==> config.mk <==
export PLATFORM = asap7
export DESIGN_NAME = maj_net_eval
export DESIGN_NICKNAME = d
export VERILOG_FILES = /design/src/rtl/maj_net_pkg.sv /design/src/rtl/maj_net_eval_maj3_cell.sv /design/src/rtl/maj_net_eval.sv
export SDC_FILE = /design/constraint.sdc
export NUM_CORES = 1
export LEC_CHECK = 0
export ABC_CLOCK_PERIOD_IN_PS = 570
export BUFFER_PORTS_ARGS = -buffer_cell BUFx2_ASAP7_75t_R
export CORE_ASPECT_RATIO = 1.4
export CORE_MARGIN = 1.5
export CORE_UTILIZATION = 60
export CORNER = BC
export DETAILED_ROUTE_END_ITERATION = 16
export GPL_ROUTABILITY_DRIVEN = 1
export GPL_TIMING_DRIVEN = 0
export PLACE_DENSITY = 0.84
export SYNTH_ARGS = -nofsm -noshare
export SYNTH_HDL_FRONTEND = slang
export SYNTH_SLANG_ARGS = --single-unit
==> constraint.sdc <==
# times in ps, capacitances in fF
create_clock -name clk -period 570 [get_ports clk]
set_input_delay 171 -clock clk [delete_from_list [all_inputs] [get_ports clk]]
set_output_delay 171 -clock clk [all_outputs]
set_load 0.5 [all_outputs]
==> src/rtl/maj_net_pkg.sv <==
// ----------------------------------------------------------------------------
// maj_net_pkg
//   Shared types and helpers for the programmable MAJ3 network evaluator.
//   - sel_w()      : operand select width for a given input/node count
//   - operand_t    : one node operand, {inv, sel}
//   - node_cfg_t   : one node table entry, {op_c, op_b, op_a}
//   - state_t      : evaluator FSM state
//   - SEL_CONST0   : select code for the constant-0 operand
//   The struct widths follow the default network size (7 inputs, 6 nodes).
// ----------------------------------------------------------------------------
package maj_net_pkg;

    localparam int N_IN_DEF    = 7;
    localparam int N_NODES_DEF = 6;

    // Select codes: 0 = constant, then inputs, then node values.
    function automatic int sel_w(input int n_in, input int n_nodes);
        return $clog2(1 + n_in + n_nodes);
    endfunction

    localparam int SEL_W_DEF = sel_w(N_IN_DEF, N_NODES_DEF);

    localparam logic [SEL_W_DEF-1:0] SEL_CONST0 = '0;

    typedef struct packed {
        logic                 inv;
        logic [SEL_W_DEF-1:0] sel;
    } operand_t;

    typedef struct packed {
        operand_t op_c;
        operand_t op_b;
        operand_t op_a;
    } node_cfg_t;

    typedef enum logic [1:0] {
        IDLE = 2'd0,
        EVAL = 2'd1,
        DONE = 2'd2
    } state_t;

endpackage

==> src/rtl/maj_net_eval_maj3_cell.sv <==
// ----------------------------------------------------------------------------
// maj3_cell
//   Combinational majority-of-three with optional per-input complement.
//   Ports:
//     a, b, c              operand values
//     inv_a, inv_b, inv_c  complement request per operand
//     y                    MAJ(a', b', c') = a'b' | a'c' | b'c'
//   Build option MAJ_INV_EN: when defined the inversion inputs complement
//   their operand; when undefined they are ignored and the cell is a plain
//   monotone majority gate.
// ----------------------------------------------------------------------------
module maj3_cell (
    input  logic a,
    input  logic b,
    input  logic c,
    input  logic inv_a,
    input  logic inv_b,
    input  logic inv_c,
    output logic y
);

    logic a_eff;
    logic b_eff;
    logic c_eff;

`ifdef MAJ_INV_EN
    assign a_eff = a ^ inv_a;
    assign b_eff = b ^ inv_b;
    assign c_eff = c ^ inv_c;
`else
    // Inversion bits are stored by the table but have no effect here.
    logic unused_inv;
    assign unused_inv = inv_a ^ inv_b ^ inv_c;
    assign a_eff = a;
    assign b_eff = b;
    assign c_eff = c;
`endif

    assign y = (a_eff & b_eff) | (a_eff & c_eff) | (b_eff & c_eff);

endmodule

==> src/rtl/maj_net_eval.sv <==
// ----------------------------------------------------------------------------
// maj_net_eval
//   Sequential evaluator for a runtime-programmed network of MAJ3 nodes.
//   One node is evaluated per clock in table order; the result is offered on
//   a valid/ready output once all nodes are done.
//
//   Handshake: a transfer happens on a rising edge where valid and ready are
//   both high; the producer holds its data stable while valid is high and
//   ready is low. in_ready is high only in IDLE; out_valid is high only in
//   DONE, where out_data is held until out_ready.
//
//   Ports:
//     clk, rst_n   clock (rising edge), asynchronous active-low reset
//     in_valid     input vector valid
//     in_ready     evaluator idle and able to take a vector
//     in_x         input vector, bit i = x_i
//     out_valid    result valid
//     out_ready    result consumer ready
//     out_data     network output
//     cfg_we       config write strobe (honoured only in IDLE)
//     cfg_addr     0..N_NODES-1 = node entry, N_NODES = output select word
//     cfg_data     node entry {op_c, op_b, op_a}, operand = {inv, sel};
//                  for the output word only the low SEL_W+1 bits are used
//     cfg_err      one-cycle pulse when a config write is dropped
//     busy         FSM is not in IDLE
//
//   Build option MAJ_INV_EN: enables operand and output inversion bits.
// ----------------------------------------------------------------------------
module maj_net_eval
    import maj_net_pkg::*;
#(
    parameter  int N_IN    = N_IN_DEF,
    parameter  int N_NODES = N_NODES_DEF,
    localparam int SEL_W   = sel_w(N_IN, N_NODES),
    localparam int OP_W    = SEL_W + 1,
    localparam int ADDR_W  = $clog2(N_NODES + 1),
    localparam int IDX_W   = (N_NODES > 1) ? $clog2(N_NODES) : 1
) (
    input  logic              clk,
    input  logic              rst_n,
    input  logic              in_valid,
    output logic              in_ready,
    input  logic [N_IN-1:0]   in_x,
    output logic              out_valid,
    input  logic              out_ready,
    output logic              out_data,
    input  logic              cfg_we,
    input  logic [ADDR_W-1:0] cfg_addr,
    input  logic [3*OP_W-1:0] cfg_data,
    output logic              cfg_err,
    output logic              busy
);

    state_t             state_q,     state_d;
    logic [IDX_W-1:0]   idx_q,       idx_d;
    logic [N_IN-1:0]    x_q,         x_d;
    logic [N_NODES-1:0] val_q,       val_d;
    node_cfg_t          tbl_q [N_NODES];
    node_cfg_t          tbl_d [N_NODES];
    operand_t           out_cfg_q,   out_cfg_d;
    logic               out_valid_q, out_valid_d;
    logic               out_data_q,  out_data_d;
    logic               cfg_err_q,   cfg_err_d;

    // Operand decode. Node values not yet written this pass are still 0
    // (cleared on accept), so forward and self references read 0 for free.
    function automatic logic op_val(input logic [SEL_W-1:0]   sel,
                                    input logic [N_IN-1:0]    x,
                                    input logic [N_NODES-1:0] n);
        logic v;
        v = 1'b0;
        for (int i = 0; i < N_IN; i++) begin
            if (sel == SEL_W'(i + 1)) v = x[i];
        end
        for (int j = 0; j < N_NODES; j++) begin
            if (sel == SEL_W'(N_IN + 1 + j)) v = n[j];
        end
        return v;
    endfunction

    node_cfg_t cur_cfg;
    logic      opa_v, opb_v, opc_v;
    logic      node_y;
    logic      out_sel_v;

    assign cur_cfg = tbl_q[idx_q];

    always_comb begin
        opa_v = op_val(cur_cfg.op_a.sel, x_q, val_q);
        opb_v = op_val(cur_cfg.op_b.sel, x_q, val_q);
        opc_v = op_val(cur_cfg.op_c.sel, x_q, val_q);
    end

    maj3_cell u_cell (
        .a     (opa_v),
        .b     (opb_v),
        .c     (opc_v),
        .inv_a (cur_cfg.op_a.inv),
        .inv_b (cur_cfg.op_b.inv),
        .inv_c (cur_cfg.op_c.inv),
        .y     (node_y)
    );

`ifndef MAJ_INV_EN
    logic unused_out_inv;
    assign unused_out_inv = out_cfg_q.inv;
`endif

    always_comb begin
        state_d     = state_q;
        idx_d       = idx_q;
        x_d         = x_q;
        val_d       = val_q;
        tbl_d       = tbl_q;
        out_cfg_d   = out_cfg_q;
        out_valid_d = out_valid_q;
        out_data_d  = out_data_q;
        cfg_err_d   = 1'b0;
        out_sel_v   = 1'b0;

        case (state_q)
            IDLE: begin
                if (in_valid) begin
                    x_d     = in_x;
                    val_d   = '0;
                    idx_d   = '0;
                    state_d = EVAL;
                end
            end
            EVAL: begin
                val_d[idx_q] = node_y;
                if (idx_q == IDX_W'(N_NODES - 1)) begin
                    // The output may select the node written on this same
                    // edge, so decode from the next-state node values.
                    out_sel_v = op_val(out_cfg_q.sel, x_q, val_d);
`ifdef MAJ_INV_EN
                    out_data_d = out_sel_v ^ out_cfg_q.inv;
`else
                    out_data_d = out_sel_v;
`endif
                    out_valid_d = 1'b1;
                    state_d     = DONE;
                end else begin
                    idx_d = idx_q + IDX_W'(1);
                end
            end
            DONE: begin
                if (out_ready) begin
                    out_valid_d = 1'b0;
                    state_d     = IDLE;
                end
            end
            default: begin
                state_d = IDLE;
            end
        endcase

        // A write on the accepting edge lands before the first node is
        // evaluated, so that vector already sees the new table.
        if (cfg_we) begin
            if (state_q != IDLE || cfg_addr > ADDR_W'(N_NODES)) begin
                cfg_err_d = 1'b1;
            end else if (cfg_addr == ADDR_W'(N_NODES)) begin
                out_cfg_d = operand_t'(cfg_data[OP_W-1:0]);
            end else begin
                for (int i = 0; i < N_NODES; i++) begin
                    if (cfg_addr == ADDR_W'(i)) tbl_d[i] = node_cfg_t'(cfg_data);
                end
            end
        end
    end

    always_ff @(posedge clk or negedge rst_n) begin
        if (!rst_n) begin
            state_q     <= IDLE;
            idx_q       <= '0;
            x_q         <= '0;
            val_q       <= '0;
            for (int i = 0; i < N_NODES; i++) tbl_q[i] <= '0;
            out_cfg_q   <= '0;
            out_valid_q <= 1'b0;
            out_data_q  <= 1'b0;
            cfg_err_q   <= 1'b0;
        end else begin
            state_q     <= state_d;
            idx_q       <= idx_d;
            x_q         <= x_d;
            val_q       <= val_d;
            tbl_q       <= tbl_d;
            out_cfg_q   <= out_cfg_d;
            out_valid_q <= out_valid_d;
            out_data_q  <= out_data_d;
            cfg_err_q   <= cfg_err_d;
        end
    end

    assign in_ready  = (state_q == IDLE);
    assign busy      = (state_q != IDLE);
    assign out_valid = out_valid_q;
    assign out_data  = out_data_q;
    assign cfg_err   = cfg_err_q;

endmodule

======== Word level (Yosys, flattened, before mapping) ========
Cells that the tools add are included.
operators by class
  reductions and logical operators ........ 20
  add/sub/neg operators ................... 1
  muxes and demuxes ....................... 72
  bitwise logic cells ..................... 8
  eq/ne operators ......................... 65
  order comparisons ....................... 4
operators with widths
  kind                                                                    count
  4-bit equality test (second input constant)                             24
  4-bit by 3-bit equality test with 1-bit output (second input constant)  16
  1-bit 2-to-1 mux                                                        57
  15-bit binary-select mux with 3-bit select                              1
  4-bit by 2-bit equality test with 1-bit output (second input constant)  8
  14-bit 2-to-1 mux                                                       2
  4-bit AND reduction                                                     6
  4-bit by 1-bit equality test with 1-bit output (second input constant)  4
  3-bit equality test (second input constant)                             4
  6-bit case mux with 2 select lines                                      1
  3-bit AND reduction                                                     4
  2-bit != test (second input constant)                                   4
  6-bit bitwise mux                                                       1
  3-bit by 2-bit equality test with 1-bit output (second input constant)  2
  2-bit 2-to-1 mux                                                        3
  3-bit 2-to-1 mux                                                        2
  6-bit 2-to-1 mux                                                        1
  2-bit case mux with 3 select lines                                      1
  3-bit case mux with 2 select lines                                      1
  2-bit AND reduction                                                     3
  2-bit nonzero test                                                      3
  4-bit greater-or-equal comparator (second input constant)               1
  3-bit by 4-bit < comparator with 1-bit output (second input constant)   1
  3-bit NOT with 4-bit output                                             1
  other kinds (15)                                                        19
storage, ports and cells
  bits in registers ....................... 115
  logic and storage cells ................. 214
  output and inout bits ................... 5

======== Depth between registers and ports, before layout ========
Gate-level depths: netlist (run 1).
  depth after elaboration ................. 28
  gate-level depth with buffers ........... 14

======== By module ========
Synthesis (run 1) repeated with hierarchy kept, for this count alone.
unflattened totals
  cell total of the unflattened synthesis .. 719
  area, all modules ....................... 100.383 um^2
modules (own cells, without submodules)
  module        cells each  area each (um^2)  times used
  maj_net_eval  718         100.252           1
  maj3_cell     1           0.131             1

======== Worst setup path after synthesis (run 1) ========
OpenSTA, ideal clock, no wires.
  path kind ............................... flip-flop to flip-flop
  start point ............................. register idx_q[1]
  end point ............................... register out_data_q, in the netlist out_data
  period minus slack after synthesis ...... 322.1 ps
  setup slack ............................. 247.9 ps
  arrival time ............................ 307.4 ps
  stages on the path, launching flop included .. 14
  path through ............................ DFFASRHQNx1 BUFx6f INVx1 AOI21x1 AO221x1 BUFx6f AND2x4 OR4x1 NAND3x1 OA211x2 MAJx3 OA21x2 AO32x1 OA31x2
on the way
  longest elaborated chain between the ends .. 28
  elaborated cells between the ends (all ways) .. 101
  those cells by class .................... order compare (2); eq/ne (40); mux (51); bitwise (6); reduce/logical (2)
ends and longest elaborated chain
  element                                               line                          source
  from (decl)                                           maj_net_eval.sv:55            logic [IDX_W-1:0] idx_q, idx_d;
  from (signal assigned)                                maj_net_eval.sv:186           idx_q <= idx_d;
  3-bit NOT with 4-bit output (not written as such)     maj_net_eval.sv:86            assign cur_cfg = tbl_q[idx_q];
  15-bit binary-select mux with 3-bit select            maj_net_eval.sv:86
  14-bit 2-to-1 mux (not written as such) (2 in a row)  maj_net_eval.sv:86
  4-bit by 1-bit equality test with 1-bit output        maj_net_eval.sv:73            if (sel == SEL_W'(i + 1)) v = x[i];
  1-bit 2-to-1 mux (7 in a row)                         maj_net_eval.sv:73
  1-bit 2-to-1 mux (6 in a row)                         maj_net_eval.sv:76            if (sel == SEL_W'(N_IN + 1 + j)) v = n[j];
  1-bit bitwise AND                                     maj_net_eval_maj3_cell.sv:39  assign y = (a_eff & b_eff) | (a_eff & c_eff) | (b_eff & c_eff);
  1-bit bitwise OR (2 in a row)                         maj_net_eval_maj3_cell.sv:39
  6-bit bitwise mux                                     maj_net_eval.sv:131           val_d[idx_q] = node_y;
  1-bit 2-to-1 mux (6 in a row)                         maj_net_eval.sv:76
  to (signal assigned)                                  maj_net_eval.sv:192           out_data_q <= out_data_d;
  to (decl)                                             maj_net_eval.sv:62            logic out_data_q, out_data_d;
Several ways; a longest one is shown, not always the timed one. The select of a mux whose other input is x is not followed.
A chain may end at the register's enable or synchronous reset.

======== Worst setup path in the final report (run 1) ========
  start point ............................. register idx_q[2]
  end point ............................... register out_data_q, in the netlist out_data
Same word-level chain as after synthesis.

==> results of run 1 <==
-- metal layers --
layer	vias up	wire (um)
M1	2330	-
M2	3443	587
M3	479	1030
M4	45	188
M5	0	52
M6	0	0
M7	-	0
-- worst min-delay path by stage --
stage / to / from
floorplan: tbl_q[52] / tbl_q[52]
global placement: tbl_q[45] / tbl_q[45]
detailed placement: tbl_q[52] / tbl_q[52]
CTS: tbl_q[52] / tbl_q[52]
global route: tbl_q[47] / tbl_q[47]
finish: tbl_q[52] / tbl_q[52]
-- registers in the layout (all words and copies together), names as in the netlist --
register	flops
state_q	2
out_valid	1
out_cfg_q	4
idx_q	3
val_q	6
x_q	7
cfg_err	1
tbl_q	72
out_data	1
-- critical path, delay by kind of cell, from the launching register on --
family | cells | cell delay [ps]
adders and majority gates | 1 | 28
buffers and inverters | 4 | 67
DFF | 1 | 46
AOI/OAI and AO/OA | 5 | 121
and+or+nand+nor | 3 | 72
-- synthesized netlist by cell type (all sizes together), types with 12 or more instances --
library cell	number	share of area [%]
NAND2	58	5.9
OA21	41	4.9
OA211	28	3.8
AND3	17	1.7
OR2	18	1.8
NOR2	65	6.6
INV	49	2.6
OR3	16	1.6
AO21	85	8.7
OAI21	19	2.6
BUF	39	3.9
AO221	12	2.0
DFFASRHQN	97	43
AND2	23	2.6
-- logic make-up (layout without fill, tap and decap cells) --
group	count (synthesis)	after routing	share of synthesized area, %
AND/OR/NAND/NOR	212	212	22.3
buffers and inverters	88	137	6.49
flip-flops	97	97	42.9
other	1	97	0.0510
AO/OA/AOI/OAI	220	220	28.1
adder cells (fa/ha/maj)	1	1	0.170
-- power groups by stage --
| stage | sequential (mW) | combinational [mW] | clock (mW) |
|---|---|---|---|
| after CTS | 0.556 | 1.10 | 0.158 |
| after floorplan | 0.546 | 0.973 | 0 |
| after detailed placement | 0.564 | 1.09 | 0 |
| final | 0.557 | 1.11 | 0.159 |
| after global placement | 0.564 | 1.07 | 0 |
| after global routing | 0.563 | 1.15 | 0.165 |
-- cell type report --
cell class | count | area, um2
Clock inverter | 3 | 0.248
Fill cell | 720 | 40.6
Sequential cell | 97 | 36.8
Inverter | 49 | 2.22
Multi-Input combinational cell | 433 | 43.4
Buffer | 39 | 3.35
Tie cell | 97 | 4.24
Clock buffer | 13 | 1.57
Tap cell | 102 | 2.97
Timing Repair Buffer | 33 | 2.90
==> impl_metrics.yaml, run 1 <==
status:
  status: "finished, final reports clean"
cells_and_area:
  post_layout_nets: 789
  fin_area_um2: 97.7
  final-instance-count-excl-fill: 866
  antenna_cells_inserted: 0
  drive_gt1_share_pct: 27.0
  finalCoreUtilization_pct: 70.6
  synthToLayoutAreaGrowth_pct: 13.9
  commonest_cells_after_routing_fill_and_taps_aside: "DFFASRHQNx1, TIEHIx1, AO21x1, NOR2x1, BUFx2"
drt:
  routed-via-count: 6297
  detail_route.drc_violations: 0
  antenna_violating_nets_post_route: 0
  routedWlPerCell_um: 2.15
  detailedRoute.firstIterationViolations: 166
  drt_pass1_iterations: 4
  avgViaCountPerCell: 7.27
  wirelength_um: 1860
synthesis:
  syn-cell-area_um2: 85.8
  synth_cell_type_count: 38
  ys_seq_area_share_pct: 42.9
  netlist_instances: 619
  fraction_of_registers_with_async_set_reset_pct: 100
  dominantRegCellSynth: "DFFASRHQNx1"
  flop_and_latch_count_out_of_synthesis: 97
  post_synth.cell_area_avg_um2: 0.139
  synth.yosys.warnings: 1
floorplan:
  fp-row-count: 51
  total_i_o_pin_count: 35
  core_area_um2: 138
  die_w_um: 13.1
  initial_standard_cell_utilization_of_the_core_pct: 62.0
  dieArea_um2: 225
  chip_height_um: 17.1
cts:
  clock_tree.root_cell: "BUFx4"
  number_of_levels_the_h_tree_was_split_into: 3
  clk-insertion-delay-late_ps: 50
  post_cts.repair.setup_buffers: 0
  path_clk_slew_ps: 23
  cts.sinks: 97
  clock_path_buffers: 2
  cts_buffers: 9
  cts_resized: 0
  hold_buffers: 0
  tritoncts: "done"
power:
  power.share.switching_pct: 41.7
  vdd_ir_drop_max_mv: 7.37
  cell_internal_pwr_mw: 1.06
  p_leak_nw: 48.0
  pwr-share-seq_pct: 30.5
  switching_power_uw: 761
  share_clk_of_total_power_pct: 8.7
  power.total_mw: 1.82
  p_comb_share_pct: 60.8
  p_per_area_nw_per_um2: 18700
placement:
  finalWeightedCongestion: 0.578
  io_buffers: 31
  hpwlAfterDp_um: 1460
  place_inst: 850
  dp_worst_setup_slack_ps: 224
  placed_area_um2: 95.8
global_routing:
  global_route.usage.m3_pct: 22.8
  grt_first_pass_wirelength_um: 2950
  global_route.usage.m2_pct: 21.6
  grtUsageTotal_pct: 10.0
  grt_max_degree: 39
  grt_overflow_total: 0
  grt_busiest_layer: "M3"
  grt_util_m4_pct: 1.39
  first_global_vias: 5903
timing:
  clock_skew_ps: 3.92
  minimum_period_implied_by_the_final_worst_setup_slack_ps: 355
  hold_slack_ps: 48.2
  fmax_mhz: 2820
  finalMaxSlewViolations: 0
  final-setup-viol-count: 0
  final.setup.worst_slack_ps: 215
  worst_slew_margin_rel_pct: 68.8
  fin_crit_sh_pct: 62.3
  timing_worst_slew_pin_value_ps: 99.9
  setup_tns_ps: 0
  hold_violations: 0
  grt_setup_unrepaired: "no"
critical_path:
  worstSetupPathType: "flop to flop"
  wp_data_required_ps: 606
  endpoint: "out_data"
  r2r_startpoint: "idx_q[2]"
  worst-path-max-fanout: 10
  slowest_stage: "DFFASRHQNx1"
  worstReg2RegEnd: "out_data"
  worst-endpoint-arrival_ps: 391
  crit_path_end_kind: "flop"
  r2r_setup_slack_ps: 215
  worstPathCellList: "BUFx6f -> INVx4 -> AND2x4 -> BUFx4f -> BUFx3 -> AOI221x1 -> OR4x1 -> NAND3x1 -> OA211x2 -> MAJx3 -> OA21x2 -> AO32x1 -> OA31x2"
  max_stage_delay_ps: 46
  worst_setup_path_start_kind: "flop"
  critical_path.startpoint: "idx_q[2]"
  reg2regPathDepth: 13
hold_path:
  worstHoldPathCells: 2
  worstHoldPathType: "flop to flop"
job:
  cap_violations: 0
No activity file was read; power rests on OpenSTA's default activity.
==> run 2: changes to the inputs <==
--- a/config.mk
+++ b/config.mk
@@ -5,16 +5,16 @@
 export SDC_FILE = /design/constraint.sdc
 export NUM_CORES = 1
 export LEC_CHECK = 0
-export ABC_CLOCK_PERIOD_IN_PS = 570
+export ABC_CLOCK_PERIOD_IN_PS = 325
 export BUFFER_PORTS_ARGS = -buffer_cell BUFx2_ASAP7_75t_R
 export CORE_ASPECT_RATIO = 1.4
 export CORE_MARGIN = 1.5
-export CORE_UTILIZATION = 60
+export CORE_UTILIZATION = 56
 export CORNER = BC
 export DETAILED_ROUTE_END_ITERATION = 16
 export GPL_ROUTABILITY_DRIVEN = 1
 export GPL_TIMING_DRIVEN = 0
-export PLACE_DENSITY = 0.84
+export PLACE_DENSITY = 0.83
 export SYNTH_ARGS = -nofsm -noshare
 export SYNTH_HDL_FRONTEND = slang
 export SYNTH_SLANG_ARGS = --single-unit
==> constraint.sdc (replaced) <==
# times in ps, capacitances in fF
create_clock -name clk -period 325 [get_ports clk]
set_input_delay 97.5 -clock clk [delete_from_list [all_inputs] [get_ports clk]]
set_output_delay 97.5 -clock clk [all_outputs]
set_load 0.5 [all_outputs]
==> run 2 against run 1 <==
The run now ends with setup timing unresolved. Flip-flop and latch count stayed put. Setup slack worse by 230 ps. Clock power is 57% higher. Fmax is 5.1% higher. Wire length is 2.6% higher. First-iteration DRC count is 18% higher. Combinational power is 98% higher. Count of clock-buffer cells in the layout is 1 lower. Design area is 2.7% higher. Sequential share of layout area is 0.99 points lower.
==> impl_metrics.yaml, run 2 (synthesis results as in run 1) <==
cells_and_area:
  final-instance-count-excl-fill: 890
  post_layout_nets: 811
  flip_flop_count_of_the_largest_register_all_copies_and_words_added: 72
  synthToLayoutAreaGrowth_pct: 16.9
  multi_input_area_um2: 43.7
  reg_top3: "tbl_q x72, x_q x7, val_q x6"
  commonest_cells_after_routing_fill_and_taps_aside: "DFFASRHQNx1, TIEHIx1, AO21x1, NOR2x1, NAND2x1"
  seq_area_um2: 36.8
  nFillCells: 764
  regMostFlops: "tbl_q"
  antenna_cells_inserted: 0
  drive_gt1_share_pct: 29.6
  fin_area_um2: 100
critical_path:
  worst-path-max-fanout: 7
  path_depth: 13
  worst-endpoint-arrival_ps: 375
  worstReg2RegEnd: "out_data"
  r2r_startpoint: "idx_q[0]"
  wp_data_required_ps: 362
  critical-path-top-delay-family: "compound AO/OA/AOI/OAI gates"
  endpoint: "out_data"
  worstSetupPathType: "flop to flop"
  r2r_setup_slack_ps: -13
  critical_path.startpoint: "idx_q[0]"
  worstPathCellList: "BUFx6f -> AND2x4 -> OA211x2 -> AO221x1 -> BUFx6f -> AND2x4 -> OR4x1 -> NAND3x1 -> OA211x2 -> MAJx3 -> OA21x2 -> AO32x1 -> OA31x2"
  crit_path_end_kind: "flop"
  max_stage_delay_ps: 48
  reg2regPathDepth: 13
  worst_setup_path_start_kind: "flop"
  slowest_stage: "DFFASRHQNx1"
  critical_path.n_buffers_inverters: 2
timing:
  fin_crit_sh_pct: 104
  hold_violations: 0
  grt_setup_unrepaired: "yes"
  final.setup.worst_slack_ps: -12.6
  timing_worst_slew_pin_value_ps: 94.1
  finalMaxSlewViolations: 0
  minimum_period_implied_by_the_final_worst_setup_slack_ps: 338
  setup_tns_ps: -12.6
  final-setup-viol-count: 1
  clock_skew_ps: 3.50
  worst_slew_margin_rel_pct: 70.6
  fmax_mhz: 2960
floorplan:
  chip_height_um: 17.6
  fp-row-count: 53
  total_i_o_pin_count: 35
  die_w_um: 13.5
  dieArea_um2: 237
  initial_standard_cell_utilization_of_the_core_pct: 57.5
  core_area_um2: 149
power:
  p_leak_nw: 50.3
  vdd_ir_drop_max_mv: 15.8
  power.total_mw: 3.43
  p_per_area_nw_per_um2: 34200
status:
  status: "finished with violations"
  failed_checks: "setup timing"
global_routing:
  first_global_vias: 5970
  grt_overflow_total: 0
  grtUsageTotal_pct: 9.64
  grt_first_pass_wirelength_um: 2960
  grt_max_degree: 98
job:
  cap_violations: 0
drt:
  routedWlPerCell_um: 2.14
  wirelength_um: 1910
  drt_pass1_iterations: 4
  routed-via-count: 6453
  antenna_violating_nets_post_route: 0
  detailedRoute.firstIterationViolations: 196
  detail_route.drc_violations: 0
  avgViaCountPerCell: 7.25
placement:
  placed_area_um2: 95.3
  place_inst: 852
  io_buffers: 31
  finalWeightedCongestion: 0.577
  hpwlAfterDp_um: 1430
cts:
  cts_buffers: 9
  cts.sinks: 97
  number_of_levels_the_h_tree_was_split_into: 3
  clock_path_buffers: 2
  clock_tree.root_cell: "BUFx4"
  clk-insertion-delay-late_ps: 49
  hold_buffers: 0
  path_clk_slew_ps: 20
  tritoncts: "done"
hold_path:
  worstHoldPathType: "flop to flop"
[run 2: worst min-delay path, stage by stage, from the launching register on]
cell and delay [ps]:
DFFASRHQNx1 44, NAND2x1 7, OA21x2 12
[run 2: power breakdown]
part | switching [mW] | internal, mW | total, mW
logic | 1.05 | 1.15 | 2.20
clock network | 0.147 | 0.102 | 0.249
registers | 0.209 | 0.771 | 0.980
[run 2: repair_timing]
item | 4_1_cts | 5_1_grt
resized for setup | 23 | 3
pin swaps | 15 | 12
setup buffers | 16 | 4
gates cloned | 2 | 0
setup endpoints to repair | 3 | 4
[run 2: final cells by class]
cell class	count	area share [%]
Clock inverter	2	0.174
Tap cell	106	3.08
Sequential cell	97	36.7
Tie cell	97	4.23
Multi-Input combinational cell	434	43.6
Buffer	39	3.90
Timing Repair Buffer	54	4.81
Clock buffer	12	1.34
Inverter	49	2.24
[run 2: worst min-delay path by stage]
stage                          from   endpoint  slack [ps]  cells after the start
after global routing      tbl_q[46]  tbl_q[46]          50                      2
final                     tbl_q[46]  tbl_q[46]          49                      2
after detailed placement  tbl_q[53]  tbl_q[53]          48                      2
after CTS                 tbl_q[53]  tbl_q[53]          48                      2
after global placement    tbl_q[53]  tbl_q[53]          48                      2
after floorplan           tbl_q[52]  tbl_q[52]          46                      2
[run 2: per-layer routing]
layer / GRT usage, % / vias up / wire length [um]
M6: 0 / 0 / 0
M1: - / 2374 / -
M5: 2.85 / 0 / 68
M7: 0 / - / 0
M2: 19.5 / 3570 / 607
M3: 22.5 / 454 / 1060
M4: 1.45 / 55 / 169
[run 2: through the flow]
step	hold slack, ps	utilization (%)	setup WS, ps
floorplan	46.4	-	2.91
global placement	47.8	63.9	-20.7
detailed placement	47.7	63.9	-22.7
CTS	48.3	66.4	-5.66
global route	49.7	67.2	-16.3
finish	48.5	67.2	-12.6
==> run 3: changes to the inputs <==
--- a/config.mk
+++ b/config.mk
@@ -15,6 +15,7 @@
 export GPL_ROUTABILITY_DRIVEN = 1
 export GPL_TIMING_DRIVEN = 0
 export PLACE_DENSITY = 0.83
+export REMOVE_ABC_BUFFERS = 1
 export SYNTH_ARGS = -nofsm -noshare
 export SYNTH_HDL_FRONTEND = slang
 export SYNTH_SLANG_ARGS = --single-unit
==> run 3 against run 2 <==
The flow still finishes with violations (setup timing). Register-to-register slack worse by 15 ps. Hold slack better by 0.77 ps. Fmax down 4.3%. Die area unchanged. Sequential power up 0.9%. First-iteration DRC count down 40%. Design area down 1.1%. Power down 2.3%. Final cell count down 3.1%. Wire length down 1.2%. Critical path type unchanged. Largest cell class unchanged.
==> impl_metrics.yaml, run 3 (synthesis results as in run 1) <==
timing:
  final-setup-viol-count: 3
  timing_worst_slew_pin_value_ps: 186
  grt_setup_unrepaired: "yes"
  clock_skew_ps: 4.34
  minimum_period_implied_by_the_final_worst_setup_slack_ps: 353
  fin_crit_sh_pct: 109
  worst_slew_margin_rel_pct: 41.9
  hold_violations: 0
  setup_tns_ps: -43.8
  final.setup.worst_slack_ps: -27.8
  fmax_mhz: 2830
  hold_slack_ps: 49.3
  finalMaxSlewViolations: 0
global_routing:
  grt_overflow_total: 0
  grt_first_pass_wirelength_um: 2940
  grt_max_degree: 98
  grtUsageTotal_pct: 9.61
  first_global_vias: 5939
cells_and_area:
  fin_area_um2: 99.1
  synthToLayoutAreaGrowth_pct: 15.6
  nFillCells: 708
  flip_flop_count_of_the_largest_register_all_copies_and_words_added: 72
  drive_gt1_share_pct: 27.0
  finalCoreUtilization_pct: 66.5
  antenna_cells_inserted: 0
  seq_area_um2: 36.8
  regMostFlops: "tbl_q"
  reg_top3: "tbl_q x72, x_q x7, val_q x6"
  multi_input_area_um2: 43.7
  post_layout_nets: 781
  final-instance-count-excl-fill: 862
  commonest_cells_after_routing_fill_and_taps_aside: "DFFASRHQNx1, TIEHIx1, AO21x1, NOR2x1, NAND2x1"
cts:
  clock_tree.root_cell: "BUFx4"
  cts_buffers: 9
  clk-insertion-delay-late_ps: 51
  path_clk_slew_ps: 24
  hold_buffers: 0
  number_of_levels_the_h_tree_was_split_into: 3
  clock_path_buffers: 2
  tritoncts: "done"
  cts.sinks: 97
power:
  power.total_mw: 3.35
  p_per_area_nw_per_um2: 33800
  p_leak_nw: 48.7
  vdd_ir_drop_max_mv: 12.2
floorplan:
  dieArea_um2: 237
  initial_standard_cell_utilization_of_the_core_pct: 57.5
  total_i_o_pin_count: 35
  die_w_um: 13.5
  fp-row-count: 53
  core_area_um2: 149
  chip_height_um: 17.6
critical_path:
  worst-endpoint-arrival_ps: 390
  worstPathCellList: "BUFx10 -> BUFx12f -> NAND2x2 -> OA211x2 -> AO221x2 -> AND2x2 -> OR5x1 -> AO33x2 -> AOI21x1 -> MAJx3 -> OA21x2 -> AO32x1 -> OA31x2"
  worst-path-max-fanout: 5
  worst_setup_path_start_kind: "flop"
  worstSetupPathType: "flop to flop"
  critical-path-top-delay-family: "compound AO/OA/AOI/OAI gates"
  critical_path.n_buffers_inverters: 2
  max_stage_delay_ps: 51
  r2r_setup_slack_ps: -28
  slowest_stage: "DFFASRHQNx1"
  wp_data_required_ps: 362
  crit_path_end_kind: "flop"
job:
  cap_violations: 0
placement:
  io_buffers: 31
  placed_area_um2: 92.4
  dp_worst_setup_slack_ps: -157
  hpwlAfterDp_um: 1210
  place_inst: 815
  finalWeightedCongestion: 0.569
status:
  status: "finished with violations"
  failed_checks: "setup timing"
drt:
  drt_pass1_iterations: 4
  avgViaCountPerCell: 7.46
  detailedRoute.firstIterationViolations: 118
  antenna_violating_nets_post_route: 0
  detail_route.drc_violations: 0
  wirelength_um: 1880
  routed-via-count: 6427
  routedWlPerCell_um: 2.18
hold_path:
  worstHoldPathType: "flop to flop"
-- run 3: changes by cell type in the layout (fill, tap and decap cells not counted), sizes merged --
cell	change
BUF	-33
CKINVDC	+3
INV	+2
-- run 3: per-layer routing --
| layer | track usage, % | part of all wire [%] | routed length [um] |
|---|---|---|---|
| M7 | 0 | 0 | 0 |
| M6 | 0 | 0 | 0 |
| M5 | 3.07 | 3.9 | 73 |
| M4 | 1.62 | 10 | 189 |
| M3 | 22.1 | 56 | 1050 |
| M2 | 19.6 | 30 | 570 |
-- run 3: worst paths after layout --
check,to,start,cells after the start
setup reg to reg,out_data,idx_q[1],13
setup / recovery,out_data,idx_q[1],13
min in group asynchronous,tbl_q[82],rst_n,1
hold reg to reg,tbl_q[52],tbl_q[52],2
hold / removal,tbl_q[52],tbl_q[52],2
max in group asynchronous,tbl_q[63],rst_n,2
-- run 3: worst min-delay path: stages, from the launching register on --
cell and delay [ps]:
DFFASRHQNx1 45, NAND2x1 7, OA21x2 12
-- run 3: power breakdown --
| group | switching, mW | internal, mW |
|---|---|---|
| sequential | 0.219 | 0.770 |
| clock | 0.175 | 0.105 |
| combinational | 1.01 | 1.07 |
-- run 3: repair_timing --
action | in CTS | in global routing
resized for setup | 20 | 1
pin swaps | 17 | 4
gates cloned | 4 | 0
setup buffers | 25 | 0
setup endpoints to repair | 7 | 3
-- run 3: area by class of cell --
cell class | count | area share [%]
tie cells | 97 | 4.28
clock inverters | 6 | 1.31
inverters | 49 | 2.40
repair buffers | 62 | 6.53
flip-flops and latches | 97 | 37.1
clock buffers | 10 | 1.16
well taps | 106 | 3.12
multi-input cells | 434 | 44.1
repair inverters | 1 | 0.0588
